===== config.mk =====
export PLATFORM = asap7
export DESIGN_NAME = dvi_tmds_encoder
export DESIGN_NICKNAME = d
export VERILOG_FILES = /design/src/rtl/dvi_tmds_encoder.sv
export SDC_FILE = /design/constraint.sdc
export NUM_CORES = 1
export LEC_CHECK = 0
export BUFFER_PORTS_ARGS = -buffer_cell BUFx2_ASAP7_75t_R
export CAP_MARGIN = 40
export CORE_MARGIN = 1
export CORE_UTILIZATION = 30
export CORNER = BC
export DETAILED_ROUTE_END_ITERATION = 16
export PLACE_DENSITY = 0.5
export SYNTH_ARGS = -nofsm -noshare
export SYNTH_HDL_FRONTEND = slang
export SYNTH_SLANG_ARGS = --single-unit
export TNS_END_PERCENT = 10

===== constraint.sdc =====
# times in ps, capacitances in fF
create_clock -name pixel_clk -period 590 [get_ports pixel_clk]
set_input_delay 59 -clock pixel_clk [delete_from_list [all_inputs] [get_ports pixel_clk]]
set_output_delay 59 -clock pixel_clk [all_outputs]
set_load 10 [all_outputs]

===== src/rtl/dvi_tmds_encoder.sv =====
// dvi_tmds_encoder: three-channel DVI TMDS encoder (ch0=b with sync, ch1=g, ch2=r), 2-cycle latency.
// Defining DVI_ENC_INPUT_REG_EN adds a stage-0 input register (3-cycle latency).
module dvi_tmds_encoder #(
  parameter int CNT_W = 5
) (
  input  logic       pixel_clk,
  input  logic       reset_n,
  input  logic       de,
  input  logic       hsync,
  input  logic       vsync,
  input  logic [7:0] r,
  input  logic [7:0] g,
  input  logic [7:0] b,
  output logic [9:0] tmds_ch0,
  output logic [9:0] tmds_ch1,
  output logic [9:0] tmds_ch2
);
  logic       s0_de, s0_vs, s0_hs;
  logic [7:0] s0_r, s0_g, s0_b;
`ifdef DVI_ENC_INPUT_REG_EN
  logic [26:0] in_d, in_q;
  always_comb in_d = reset_n ? {de, vsync, hsync, r, g, b} : '0;
  always_ff @(posedge pixel_clk) in_q <= in_d;
  assign {s0_de, s0_vs, s0_hs, s0_r, s0_g, s0_b} = in_q;
`else
  assign {s0_de, s0_vs, s0_hs, s0_r, s0_g, s0_b} = {de, vsync, hsync, r, g, b};
`endif
  logic [2:0] ctl_d, ctl_q;
  always_comb ctl_d = reset_n ? {s0_de, s0_vs, s0_hs} : 3'b000;
  always_ff @(posedge pixel_clk) ctl_q <= ctl_d;
  for (genvar c = 0; c < 3; c++) begin : g_ch
    logic [7:0]              d, m;
    logic [1:0]              ctrl;
    logic                    x;
    logic [8:0]              q_m_d, q_m_q;
    logic signed [CNT_W-1:0] diff, cnt_n, cnt_d, cnt_q;
    logic [9:0]              sym, tmds_d, tmds_q;
    assign d    = c == 0 ? s0_b : c == 1 ? s0_g : s0_r;
    assign ctrl = c == 0 ? ctl_q[1:0] : 2'b00;
    // XNOR chain equals the prefix parity of d inverted on every odd bit
    always_comb begin
      x = $countones(d) > 4 || ($countones(d) == 4 && !d[0]);
      for (int i = 0; i < 8; i++) m[i] = ^(d & (8'hFF >> (7 - i))) ^ (x & (i % 2 == 1));
      q_m_d = reset_n ? {~x, m} : '0;
    end
    always_comb begin
      diff  = CNT_W'(2 * $countones(q_m_q[7:0]) - 8);
      cnt_n = '0;
      sym   = ctrl == 2'b00 ? 10'h354 : ctrl == 2'b01 ? 10'h0AB : ctrl == 2'b10 ? 10'h154 : 10'h2AB;
      if (!ctl_q[2]) begin
        cnt_n = '0;
      end else if (cnt_q == 0 || diff == 0) begin
        sym   = {~q_m_q[8], q_m_q[8], q_m_q[8] ? q_m_q[7:0] : ~q_m_q[7:0]};
        cnt_n = q_m_q[8] ? cnt_q + diff : cnt_q - diff;
      end else if ((cnt_q > 0 && diff > 0) || (cnt_q < 0 && diff < 0)) begin
        sym   = {1'b1, q_m_q[8], ~q_m_q[7:0]};
        cnt_n = cnt_q - diff + (q_m_q[8] ? CNT_W'(2) : CNT_W'(0));
      end else begin
        sym   = {1'b0, q_m_q[8], q_m_q[7:0]};
        cnt_n = cnt_q + diff - (q_m_q[8] ? CNT_W'(0) : CNT_W'(2));
      end
      tmds_d = reset_n ? sym : 10'h354;
      cnt_d  = reset_n ? cnt_n : '0;
    end
    always_ff @(posedge pixel_clk) begin
      q_m_q  <= q_m_d;
      cnt_q  <= cnt_d;
      tmds_q <= tmds_d;
    end
  end
  assign tmds_ch0 = g_ch[0].tmds_q;
  assign tmds_ch1 = g_ch[1].tmds_q;
  assign tmds_ch2 = g_ch[2].tmds_q;
endmodule


=== After elaboration in Yosys (flattened, before gate mapping) ===
Cells that the tools add are included.

* Add/sub/neg operators: 57
* Equal/unequal tests: 5
* Bitwise logic cells: 21
* $lt $le $gt $ge: 15
* Multiplexer cells: 28
* Reduce and logical (&&, ||, !) cells: 53

{| class="wikitable"
|+ Operator list
! operator !! count
|-
| $logic_not A32 Y1 || 6
|-
| $reduce_xor A8 Y1 || 24
|-
| $mux W10 || 10
|-
| $gt A32 B4 Y1 const B || 3
|-
| $add A1 B1 Y2 || 24
|-
| $mux W5 || 9
|-
| $add A2 B2 Y3 || 12
|-
| $gt A5 B1 Y1 const B || 6
|-
| $lt A5 B1 Y1 const B || 6
|-
| $add A3 B3 Y4 || 6
|-
| $mux W8 || 3
|-
| $not A8 Y8 || 3
|-
| $add A5 B5 Y5 || 4
|-
| $sub A5 B5 Y5 || 4
|-
| $sub A5 B4 Y5 const B || 3
|-
| $eq A4 B3 Y1 const B || 3
|-
| $mux W2 || 6
|-
| $xor A1 B1 Y1 || 12
|-
| $add A5 B3 Y5 || 2
|-
| $sub A5 B3 Y5 || 2
|-
| $logic_and A1 B1 Y1 || 9
|-
| $logic_or A1 B1 Y1 || 9
|-
| $not A1 Y1 || 6
|-
| $logic_not A1 Y1 || 3
|-
| 4 further kinds || 4
|}

* Output and inout port bits: 30
* Word-level logic and storage cells: 189
* Bits in registers: 75
* Input bits: 29

=== Longest topological paths before layout ===
Gate-level depths: netlist of run 1.

* Word-level depth: 10
* Depth in mapped cells: 17
* Depth with buffers taken out: 17

=== Worst setup path before layout of run 1 ===
No wires, ideal clock.

* Kind: register to register
* Start: register g_ch[1].q_m_q[1]
* End: register g_ch[1].cnt_q[4]
* Buffers on the path: 0
* Setup time: 15.2 ps
* Period minus slack after synthesis: 534.6 ps
* Data arrival time: 519.4 ps
* Cell stages (with the launch flop): 18
* Data required time: 574.8 ps
* Slack: 55.4 ps
* Cell sequence: DFFHQNx1 > FAx1 > FAx1 > INVx1 > FAx1 > INVx1 > FAx1 > OR3x1 > NAND2x1 > OA21x2 > INVx1 > FAx1 > AND4x1 > XOR2x2 > NAND2x1 > OA211x2 > INVx1 > OA211x2

* Longest elaborated chain between the ends: 9
* Elaborated cells between the ends (all ways): 18
* Those cells by class: add/sub: 8; order compare: 2; mux: 3; reduce/logical: 5

{| class="wikitable"
|+ Ends and longest elaborated chain
! item !! line !! source
|-
| start, declared || 35 || <nowiki>logic [8:0] q_m_d, q_m_q;</nowiki>
|-
| start signal, assigned || 66 || <nowiki>q_m_q <= q_m_d;</nowiki>
|-
| $add A1 B1 Y2 (not written as such) (*) || 47 || <nowiki>diff = CNT_W'(2 * $countones(q_m_q[7:0]) - 8);</nowiki>
|-
| $add A2 B2 Y3 (not written as such) (*) || 47 ||
|-
| $add A3 B3 Y4 (not written as such) (*) || 47 ||
|-
| $sub A5 B4 Y5 (*) || 47 ||
|-
| branches (longest 4 deep; another with $add A5 B5 Y5) || n/a ||
|-
| $mux W5 (*) || 52 || <nowiki>end else if (cnt_q == 0 || diff == 0) begin</nowiki>
|-
| end signal, assigned || 67 || <nowiki>cnt_q <= cnt_d;</nowiki>
|-
| end, declared || 36 || <nowiki>logic signed [CNT_W-1:0] diff, cnt_n, cnt_d, cnt_q;</nowiki>
|}

Mark *: on every way between the ends.
A chain may end at the register's enable or synchronous reset.

=== Worst setup path in the final report of run 1 ===
Ends and elaborated chain as after synthesis.

==> key figures, run 1 <==
Outcome
  – Status: finished clean

Critical path
  – Bufs and invs on worst path: 4
  – Critical Path, Cell by Cell: FAx1 > FAx1 > INVx1 > FAx1 > INVx1 > FAx1 > OR3x1 > NAND2x1 > OA21x2 > INVx1 > FAx1 > AND4x1 > XOR2x2 > NAND2x1 > OA211x2 > INVx1 > OA211x2
  – Most used cell, CP: FAx1
  – RR Startpoint: g_ch[1].q_m_q[1]
  – Setup crit start: g_ch[1].q_m_q[1]
  – Max incr delay on CP: 88 ps
  – WS Path Type: flip-flop to flip-flop
  – Critical Path Slowest Stage Cell: FAx1
  – Worst Path Arrival: approximately 600 ps
  – Worst Setup End Kind: flip-flop
  – Worst Path Required: roughly 630 ps
  – Setup crit start kind: flip-flop
  – Critical-path maximum fanout: 5
  – Top cell family by delay on the critical path: adder cells

Routing
  – DRT Wirelength: between 1 and 1.5 mm
  – Via density: 5.93
  – DRC: 0
  – Via Count: 4359
  – Antenna Nets Post-Route: 0
  – Drt first pass iters: 3
  – Starting DRT DRC Count: 95
  – Routed len/inst: 1.66 µm

Floorplan
  – Die Area: slightly above 300 µm²
  – Row cnt: 57
  – Ports: 59
  – Core Region: around 240 µm²
  – Initial Utilization: 0.306
  – Die X: roughly 18 µm
  – Die Height: ~18 µm

Yosys
  – Syn Inst Count: 563
  – Ys async rst share: 0
  – Synth Flop Type: DFFHQNx1
  – Number of synthesized register bits: slightly above 70
  – Post-synthesis area per instance: around 0.13 µm²
  – Synthesized area: between 70 and 80 µm²
  – Ys Warns: 1
  – Cell with the most instances after synthesis: INVx1
  – Post-Syn Nets: about 600
  – Dominant cell type by area after synthesis: DFFHQNx1
  – Distinct cells, synth: 36
  – Synth top area share: 0.286
  – Seq/Total Area, Yosys: 0.286
  – Commonest cells in the netlist: 95 x INVx1, 73 x XNOR2x2, 72 x DFFHQNx1, 55 x AND2x2, 26 x FAx1
  – Top cells by area, synth: DFFHQNx1 29%, XNOR2x2 16%, FAx1 7.2%

Final layout
  – Non-Filler Instances: approximately 740
  – P&R area growth vs syn: 11.6%
  – Multi-input gate area: around 46 µm²
  – Nets@finish: between 600 and 700
  – Filler cells: approximately 1.1k
  – Share of cells above drive strength 1: 0.444
  – Cell area after layout: ~80 µm²
  – Register area: roughly 21 µm²
  – Antenna cell count: 0

Clock network
  – CTS tree: done
  – Sinks on Clock Net: 72
  – Reg clk slew, reported paths: 19 ps
  – Htree depth: 3
  – Resize count post-CTS: 0
  – CTS Buffer Depth: 2
  – Root Driver: BUFx4
  – Num CTS Buffers: 9
  – Worst skew pair latency: 49 ps

Timing
  – Final Hold Violating Endpoints: 0
  – Fin crit period: about 560 ps
  – Final number of max-transition violations: 0
  – Worst-margin pin slew: around 120 ps
  – Unrepaired setup endpoints after global routing: false
  – Fmax: between 1500 and 2000 MHz
  – Final setup viols: 0
  – Worst hold slack: 20.5 ps
  – Setup Skew: 3.47 ps
  – Period utilization: 0.955
  – Rel. slew slack: 0.631

GRT
  – First-pass GRT wire length: between 2 and 2.5 mm
  – Largest net degree at the start of global routing: 31
  – Global-route usage over all layers: 0.0506
  – GRT Residual Overflow: 0
  – Vias in the first global route: 4412

Place
  – DP HPWL: 989 µm
  – Dpl cell area: 79.3 µm²
  – Placed insts: about 720
  – I/O Buffers: 58
  – RD Place Congestion: between 0.5 and 0.6

Min path
  – Hold Path Class: input pin to flip-flop
  – Hold Path Origin: hsync

Job
  – Max_cap viols: 0
routing by layer:
metal  global-route usage  vias up  wire length [µm]
M5                 0.0181        0                48
M4                 0.0155       51                70
M7                      0        -                 0
M3                  0.102      152               603
M6                      0        0                 0
M1                      -     1801                 -
M2                  0.111     2355               499
area by class of cell:
type | instances | share of cell area
clock buffer | 11 | 0.0194
tap | 114 | 0.0406
timing repair buffer | 62 | 0.0566
multi-input combinational | 374 | 0.566
sequential | 72 | 0.256
inverter | 97 | 0.0522
clock inverter | 5 | 0.00890
metrics by stage:
step           setup slack (ps)   util  setup TNS (ps)
2_1_floorplan              55.4      -               0
5_1_grt                    2.56  0.341               0
4_1_cts                    21.9  0.341               0
3_3_place_gp              -15.2  0.330           -15.2
3_5_place_dp              -30.1  0.330           -43.8
6_report                   26.4  0.341               0
placed cells by master (no fill, tap or decap), types with 3 or more instances in the layout:
cell	count
DFFHQNx1	72
AND4x1	6
AO21x1	25
OAI21x1	18
AND2x2	55
FAx1	26
AOI21x1	5
BUFx4	9
BUFx2	58
XNOR2x2	73
INVx1	95
OA211x2	13
OA21x2	15
NAND2x1	21
OR3x1	20
XOR2x2	17
XNOR2x1	11
AO211x2	3
MAJx2	6
AND3x1	15
BUFx3	3
OR4x1	5
NOR2x1	14
OR2x2	11
flip-flops by register name (all words and copies together), names as in the netlist:
signal      flops
tmds_ch0       10
g_ch.q_m_q     27
tmds_ch2       10
g_ch.cnt_q     12
ctl_q           3
tmds_ch1       10
logic make-up (layout without fill, tap and decap cells):
kind of cell / count (synthesis) / count (layout) / synth area share
flip-flops: 72 / 72 / 0.286
XOR/XNOR: 101 / 101 / 0.223
AND/OR/NAND/NOR: 152 / 152 / 0.188
AO/OA/AOI/OAI: 89 / 89 / 0.138
buffers and inverters: 117 / 175 / 0.0823
adder cells (fa/ha/maj): 32 / 32 / 0.0831
final timing paths:
check	cells past startpoint	slack, ps	end
setup / recovery	17	26	g_ch[1].cnt_q[4]
hold / removal	2	21	ctl_q[0]
setup reg to reg	17	26	g_ch[1].cnt_q[4]
hold reg to reg	2	48	tmds_ch2[7]
repair_timing:
| action | 4_1_cts | 5_1_grt |
|---|---|---|
| hold buffers | 0 | 0 |
| endpoints found under the setup margin | 3 | 0 |
| hold endpoints to repair | 0 | 0 |
| setup buffers | 3 | 0 |
Power of run 1 is not shown: default switching activity piles up to over one toggle a cycle in this logic, so the estimate is an artifact.
==> run 2: changes to the inputs <==
==> constraint.sdc (replaced) <==
# times in ps, capacitances in fF
create_clock -name pixel_clk -period 590 [get_ports pixel_clk]
set_input_delay 147.5 -clock pixel_clk [delete_from_list [all_inputs] [get_ports pixel_clk]]
set_output_delay 147.5 -clock pixel_clk [all_outputs]
set_load 10 [all_outputs]
==> key figures, run 2 (synthesis gave the netlist of run 1 again) <==
Routing
  – Via Count: ~4.3k
  – Drt first pass iters: 4
  – DRT M2 WL: 492 µm
  – Starting DRT DRC Count: between 70 and 80
  – Routed len/inst: between 1.5 and 2 µm
  – Via density: around 5.9
  – M3 wire length: between 500 and 600 µm
  – Antenna Nets Post-Route: 0
  – M4 Routed Length: about 65 µm
  – DRC: 0
  – DRT Wirelength: between 1 and 1.5 mm

Critical path
  – Worst Path Arrival: slightly below 600 ps
  – WS Path Type: flip-flop to flip-flop
  – Worst Path Required: 630 ps
  – Critical Path, Cell by Cell: FAx1 > FAx1 > INVx1 > FAx1 > BUFx3 > NOR3x1 > OR3x1 > AND2x2 > INVx2 > FAx1 > FAx1 > INVx1 > AND2x2 > XNOR2x2 > AO21x1 > OA21x2 > OA21x2
  – Max incr delay on CP: between 70 and 80 ps
  – Critical Path Slowest Stage Cell: FAx1
  – Setup crit start kind: flip-flop
  – Bufs and invs on worst path: 4
  – Worst Setup End Kind: flip-flop
  – Critical-path maximum fanout: 6
  – Top cell family by delay on the critical path: adder cells
  – Most used cell, CP: FAx1

Floorplan
  – Die Area: just over 300 µm²
  – Row cnt: 57
  – Initial Utilization: 0.306
  – Die Height: about 18 µm
  – Die X: approximately 18 µm
  – Core Region: 240 µm²
  – Ports: 59

Final layout
  – Most flops, register: g_ch.q_m_q
  – Antenna cell count: 0
  – Final core occ: 0.340
  – Most frequent cells in the layout: 95 x INVx1, 73 x XNOR2x2, 72 x DFFHQNx1, 58 x BUFx2, 55 x AND2x2
  – Cell area after layout: around 82 µm²
  – Max reg flops: 27
  – P&R area growth vs syn: 11.4%
  – Most common cell after layout, fill and taps aside: INVx1
  – Top Registers: g_ch.q_m_q (27), g_ch.cnt_q (12)
  – Nets@finish: just under 700
  – Share of cells above drive strength 1: 0.447

Timing
  – Slack of the critical path: approximately 53 ps
  – Period utilization: 0.910
  – Worst-margin pin slew: approximately 98 ps
  – Fin crit period: 537 ps
  – Unrepaired setup endpoints after global routing: false
  – Fmax: 1860 MHz
  – Rel. slew slack: 0.695
  – Final number of max-transition violations: 0
  – Setup Skew: 3.37 ps
  – Final Hold Violating Endpoints: 0
  – Final setup viols: 0

Place
  – Dpl cell area: a little under 80 µm²
  – I/O Buffers: 58
  – DP HPWL: 991 µm
  – RD Place Congestion: roughly 0.55
  – Worst slack, placed: -27.6 ps

Clock network
  – Sinks on Clock Net: 72
  – CTS Buffer Depth: 2
  – Reg clk slew, reported paths: about 19 ps
  – Htree depth: 3
  – Root Driver: BUFx4
  – Cts hold-fix bufs: 0
  – CTS tree: done
  – Num CTS Buffers: 9
  – Worst skew pair latency: about 48 ps

GRT
  – Vias in the first global route: 4381
  – GRT Residual Overflow: 0
  – GR M2 Demand/Resource: 0.112
  – GR Util M3: 0.100
  – GRT M4 Usage: 0.0147
  – Global route hottest layer: M2
  – Largest net degree at the start of global routing: 31
  – First-pass GRT wire length: 2.02 mm
  – Global-route usage over all layers: 0.0502

Min path
  – Hold Path Class: flip-flop to flip-flop

Job
  – Max_cap viols: 0

Outcome
  – Status: finished clean
run 2: changes by cell type in the layout (fill, tap and decap cells not counted), sizes merged:
cell / previous run / this run
CKINVDC: 1 / 0
BUF: 73 / 77
run 2: area by class of cell:
class                      count  area (µm²)
fill                        1146         158
clock inverter                 4       0.394
timing repair buffer          65        4.84
tap                          114        3.32
multi-input combinational    374        46.3
inverter                      97        4.27
clock buffer                  12        1.59
sequential                    72        21.0
run 2: routing by layer:
layer  up-vias  share of wire
M1        1810              -
M2        2318           0.41
M3         152           0.50
M4          46          0.054
M5           0          0.041
M6           0              0
M7           -              0
run 2: path summary, 6_finish.rpt:
kind	start	endpoint	slack, ps	depth (start not counted)
max	g_ch[0].q_m_q[1]	g_ch[0].cnt_q[4]	53	17
min	g_ch[2].q_m_q[7]	tmds_ch2[7]	50	2
max reg2reg	g_ch[0].q_m_q[1]	g_ch[0].cnt_q[4]	53	17
min reg2reg	g_ch[2].q_m_q[7]	tmds_ch2[7]	50	2
run 2: repair_timing:
action,4_1_cts,5_1_grt
setup buffers,2,3
pin swaps,1,1
endpoints found under the setup margin,2,1
gates resized for setup,0,0
run 2: stage by stage:
stage / TNS (ps) / cells / hold slack [ps]
2_1_floorplan: 0 / 563 / 49.3
3_3_place_gp: -15.7 / 717 / 51.2
3_5_place_dp: -39.2 / 717 / 51.8
4_1_cts: 0 / 735 / 50.6
5_1_grt: 0 / 738 / 52.0
6_report: 0 / 738 / 50.2
run 2: worst register-to-register path, stage delays in order (launching register included):
cell	delay, ps
DFFHQNx1	49
FAx1	80
FAx1	74
INVx1	15
FAx1	48
BUFx3	21
NOR3x1	14
OR3x1	28
AND2x2	19
INVx2	9
FAx1	19
FAx1	62
INVx1	13
AND2x2	16
XNOR2x2	20
AO21x1	13
OA21x2	15
OA21x2	15
Power of run 2 is left out for the same reason.
==> run 3: changes to the inputs <==
CELL_PAD_IN_SITES_DETAIL_PLACEMENT = 2   (was not set)
CELL_PAD_IN_SITES_GLOBAL_PLACEMENT = 2   (was not set)
HOLD_SLACK_MARGIN = 15.0   (was not set)
PLACE_DENSITY = 0.77   (was 0.5)
==> key figures, run 3 (synthesis gave the netlist of run 1 again) <==
Timing
  – Final Hold Violating Endpoints: 0
  – Setup Skew: approximately 3.4 ps
  – Worst-margin pin slew: between 100 and 150 ps
  – Period utilization: 0.944
  – Final number of max-transition violations: 0
  – Unrepaired setup endpoints after global routing: false
  – Slack of the critical path: approximately 33 ps
  – Fin crit period: ~560 ps
  – Rel. slew slack: 0.682
  – Final setup viols: 0
  – Fmax: 1800 MHz

Min path
  – WHS Endpoint: tmds_ch2[0]
  – Hold Path Origin: g_ch[2].q_m_q[0]
  – Worst Hold Path Cells: 2
  – Hold Path Class: flip-flop to flip-flop

Floorplan
  – Core Region: 240 µm²
  – Die X: ~18 µm
  – Die Height: 17.6 µm
  – Die Area: around 310 µm²
  – Ports: 59
  – Row cnt: 57
  – Initial Utilization: 0.306

Final layout
  – Most common cell after layout, fill and taps aside: INVx1
  – Most frequent cells in the layout: 95 x INVx1, 73 x XNOR2x2, 72 x DFFHQNx1, 58 x BUFx2, 55 x AND2x2
  – Nets@finish: around 670
  – Top Registers: g_ch.q_m_q (27), g_ch.cnt_q (12)
  – Most flops, register: g_ch.q_m_q
  – Antenna cell count: 0
  – Filler cells: roughly 1.4k
  – P&R area growth vs syn: 11.3%
  – Share of cells above drive strength 1: 0.444
  – Max reg flops: 27

Routing
  – Drt first pass iters: 4
  – Antenna Nets Post-Route: 0
  – DRT Wirelength: between 1 and 1.5 mm
  – Starting DRT DRC Count: 114
  – Top Layer Used: M5
  – Via density: about 6
  – DRC: 0
  – M3 wire length: between 700 and 800 µm
  – M4 Routed Length: around 51 µm
  – Routed len/inst: around 1.9 µm
  – Via Count: between 4k and 5k
  – DRT M2 WL: about 540 µm

Critical path
  – Worst Path Required: ~630 ps
  – Worst Path Arrival: around 600 ps
  – R2R depth: 18
  – RR Startpoint: g_ch[0].q_m_q[1]
  – Reg2Reg Setup Slack: about 33 ps
  – Setup crit start kind: flip-flop
  – R2R Path End: g_ch[0].cnt_q[4]
  – Critical-path maximum fanout: 6
  – Worst Setup End Kind: flip-flop
  – WS Path Type: flip-flop to flip-flop

Place
  – I/O Buffers: slightly below 60
  – DP HPWL: 1.15 mm
  – RD Place Congestion: ~0.55
  – Worst slack, placed: -37.8 ps

Clock network
  – Reg clk slew, reported paths: between 15 and 20 ps
  – Htree depth: 3
  – CTS tree: done
  – CTS Buffer Depth: 2
  – Resize count post-CTS: 0
  – Root Driver: BUFx4
  – Sinks on Clock Net: 72
  – Worst skew pair latency: roughly 48 ps
  – Cts hold-fix bufs: 0
  – Num CTS Buffers: 9

Job
  – Max_cap viols: 0

Outcome
  – Status: finished clean

GRT
  – Largest net degree at the start of global routing: 31
  – GRT Residual Overflow: 0
  – Global-route usage over all layers: 0.0572
  – First-pass GRT wire length: 2.29 mm
  – Vias in the first global route: 4844
-- run 3: final cells by class --
cell class	instances	area, µm²	area share
flip-flops and latches	72	21.0	0.257
multi-input cells	374	46.3	0.567
repair buffers	63	4.72	0.0578
clock inverters	3	0.248	0.00303
well taps	114	3.32	0.0407
clock buffers	11	1.79	0.0219
inverters	97	4.27	0.0523
-- run 3: metrics by stage --
stage                     area (µm²)  setup TNS, ps  utilization  hold WS, ps  instances
after global placement          79.3          -17.7        0.330         51.1        716
after detailed placement        79.3          -89.9        0.330         51.4        716
final                           81.7              0        0.340         49.5        734
after global routing            81.7              0        0.340         52.2        734
after CTS                       81.6              0        0.340         50.2        733
after floorplan                 73.4              0            -         49.3        563
-- run 3: worst max-delay path by stage --
stage / startpoint / to / slack, ps
after floorplan: g_ch[1].q_m_q[1] / g_ch[1].cnt_q[4] / 55
after global placement: g_ch[0].q_m_q[1] / g_ch[0].cnt_q[4] / -17
after detailed placement: g_ch[0].q_m_q[1] / g_ch[0].cnt_q[4] / -38
after CTS: g_ch[1].q_m_q[1] / g_ch[1].cnt_q[4] / 14
after global routing: g_ch[0].q_m_q[1] / g_ch[0].cnt_q[4] / 14
final: g_ch[0].q_m_q[1] / g_ch[0].cnt_q[4] / 33
-- run 3: worst max-delay path, cell delays in order, from the launching register on --
cell	delay (ps)
DFFHQNx1	49
FAx1	82
FAx1	79
INVx1	17
FAx1	48
BUFx3	21
BUFx6f	14
OAI21x1	8
AO21x1	24
AND2x2	19
INVx2	9
FAx1	19
FAx1	63
INVx1	14
AND2x2	17
XNOR2x2	20
AO21x1	14
OA21x2	16
OA21x2	15
-- run 3: layer usage --
metal | up-vias | track usage
M3 | 113 | 0.127
M5 | 0 | 0.0181
M7 | - | 0
M6 | 0 | 0
M4 | 49 | 0.0139
M2 | 2419 | 0.117
M1 | 1803 | -
-- run 3: repair_timing --
item	CTS	global route
endpoints found under the setup margin	10	1
pin swaps	1	1
setup buffers	3	1
Power of run 3 is left out for the same reason.
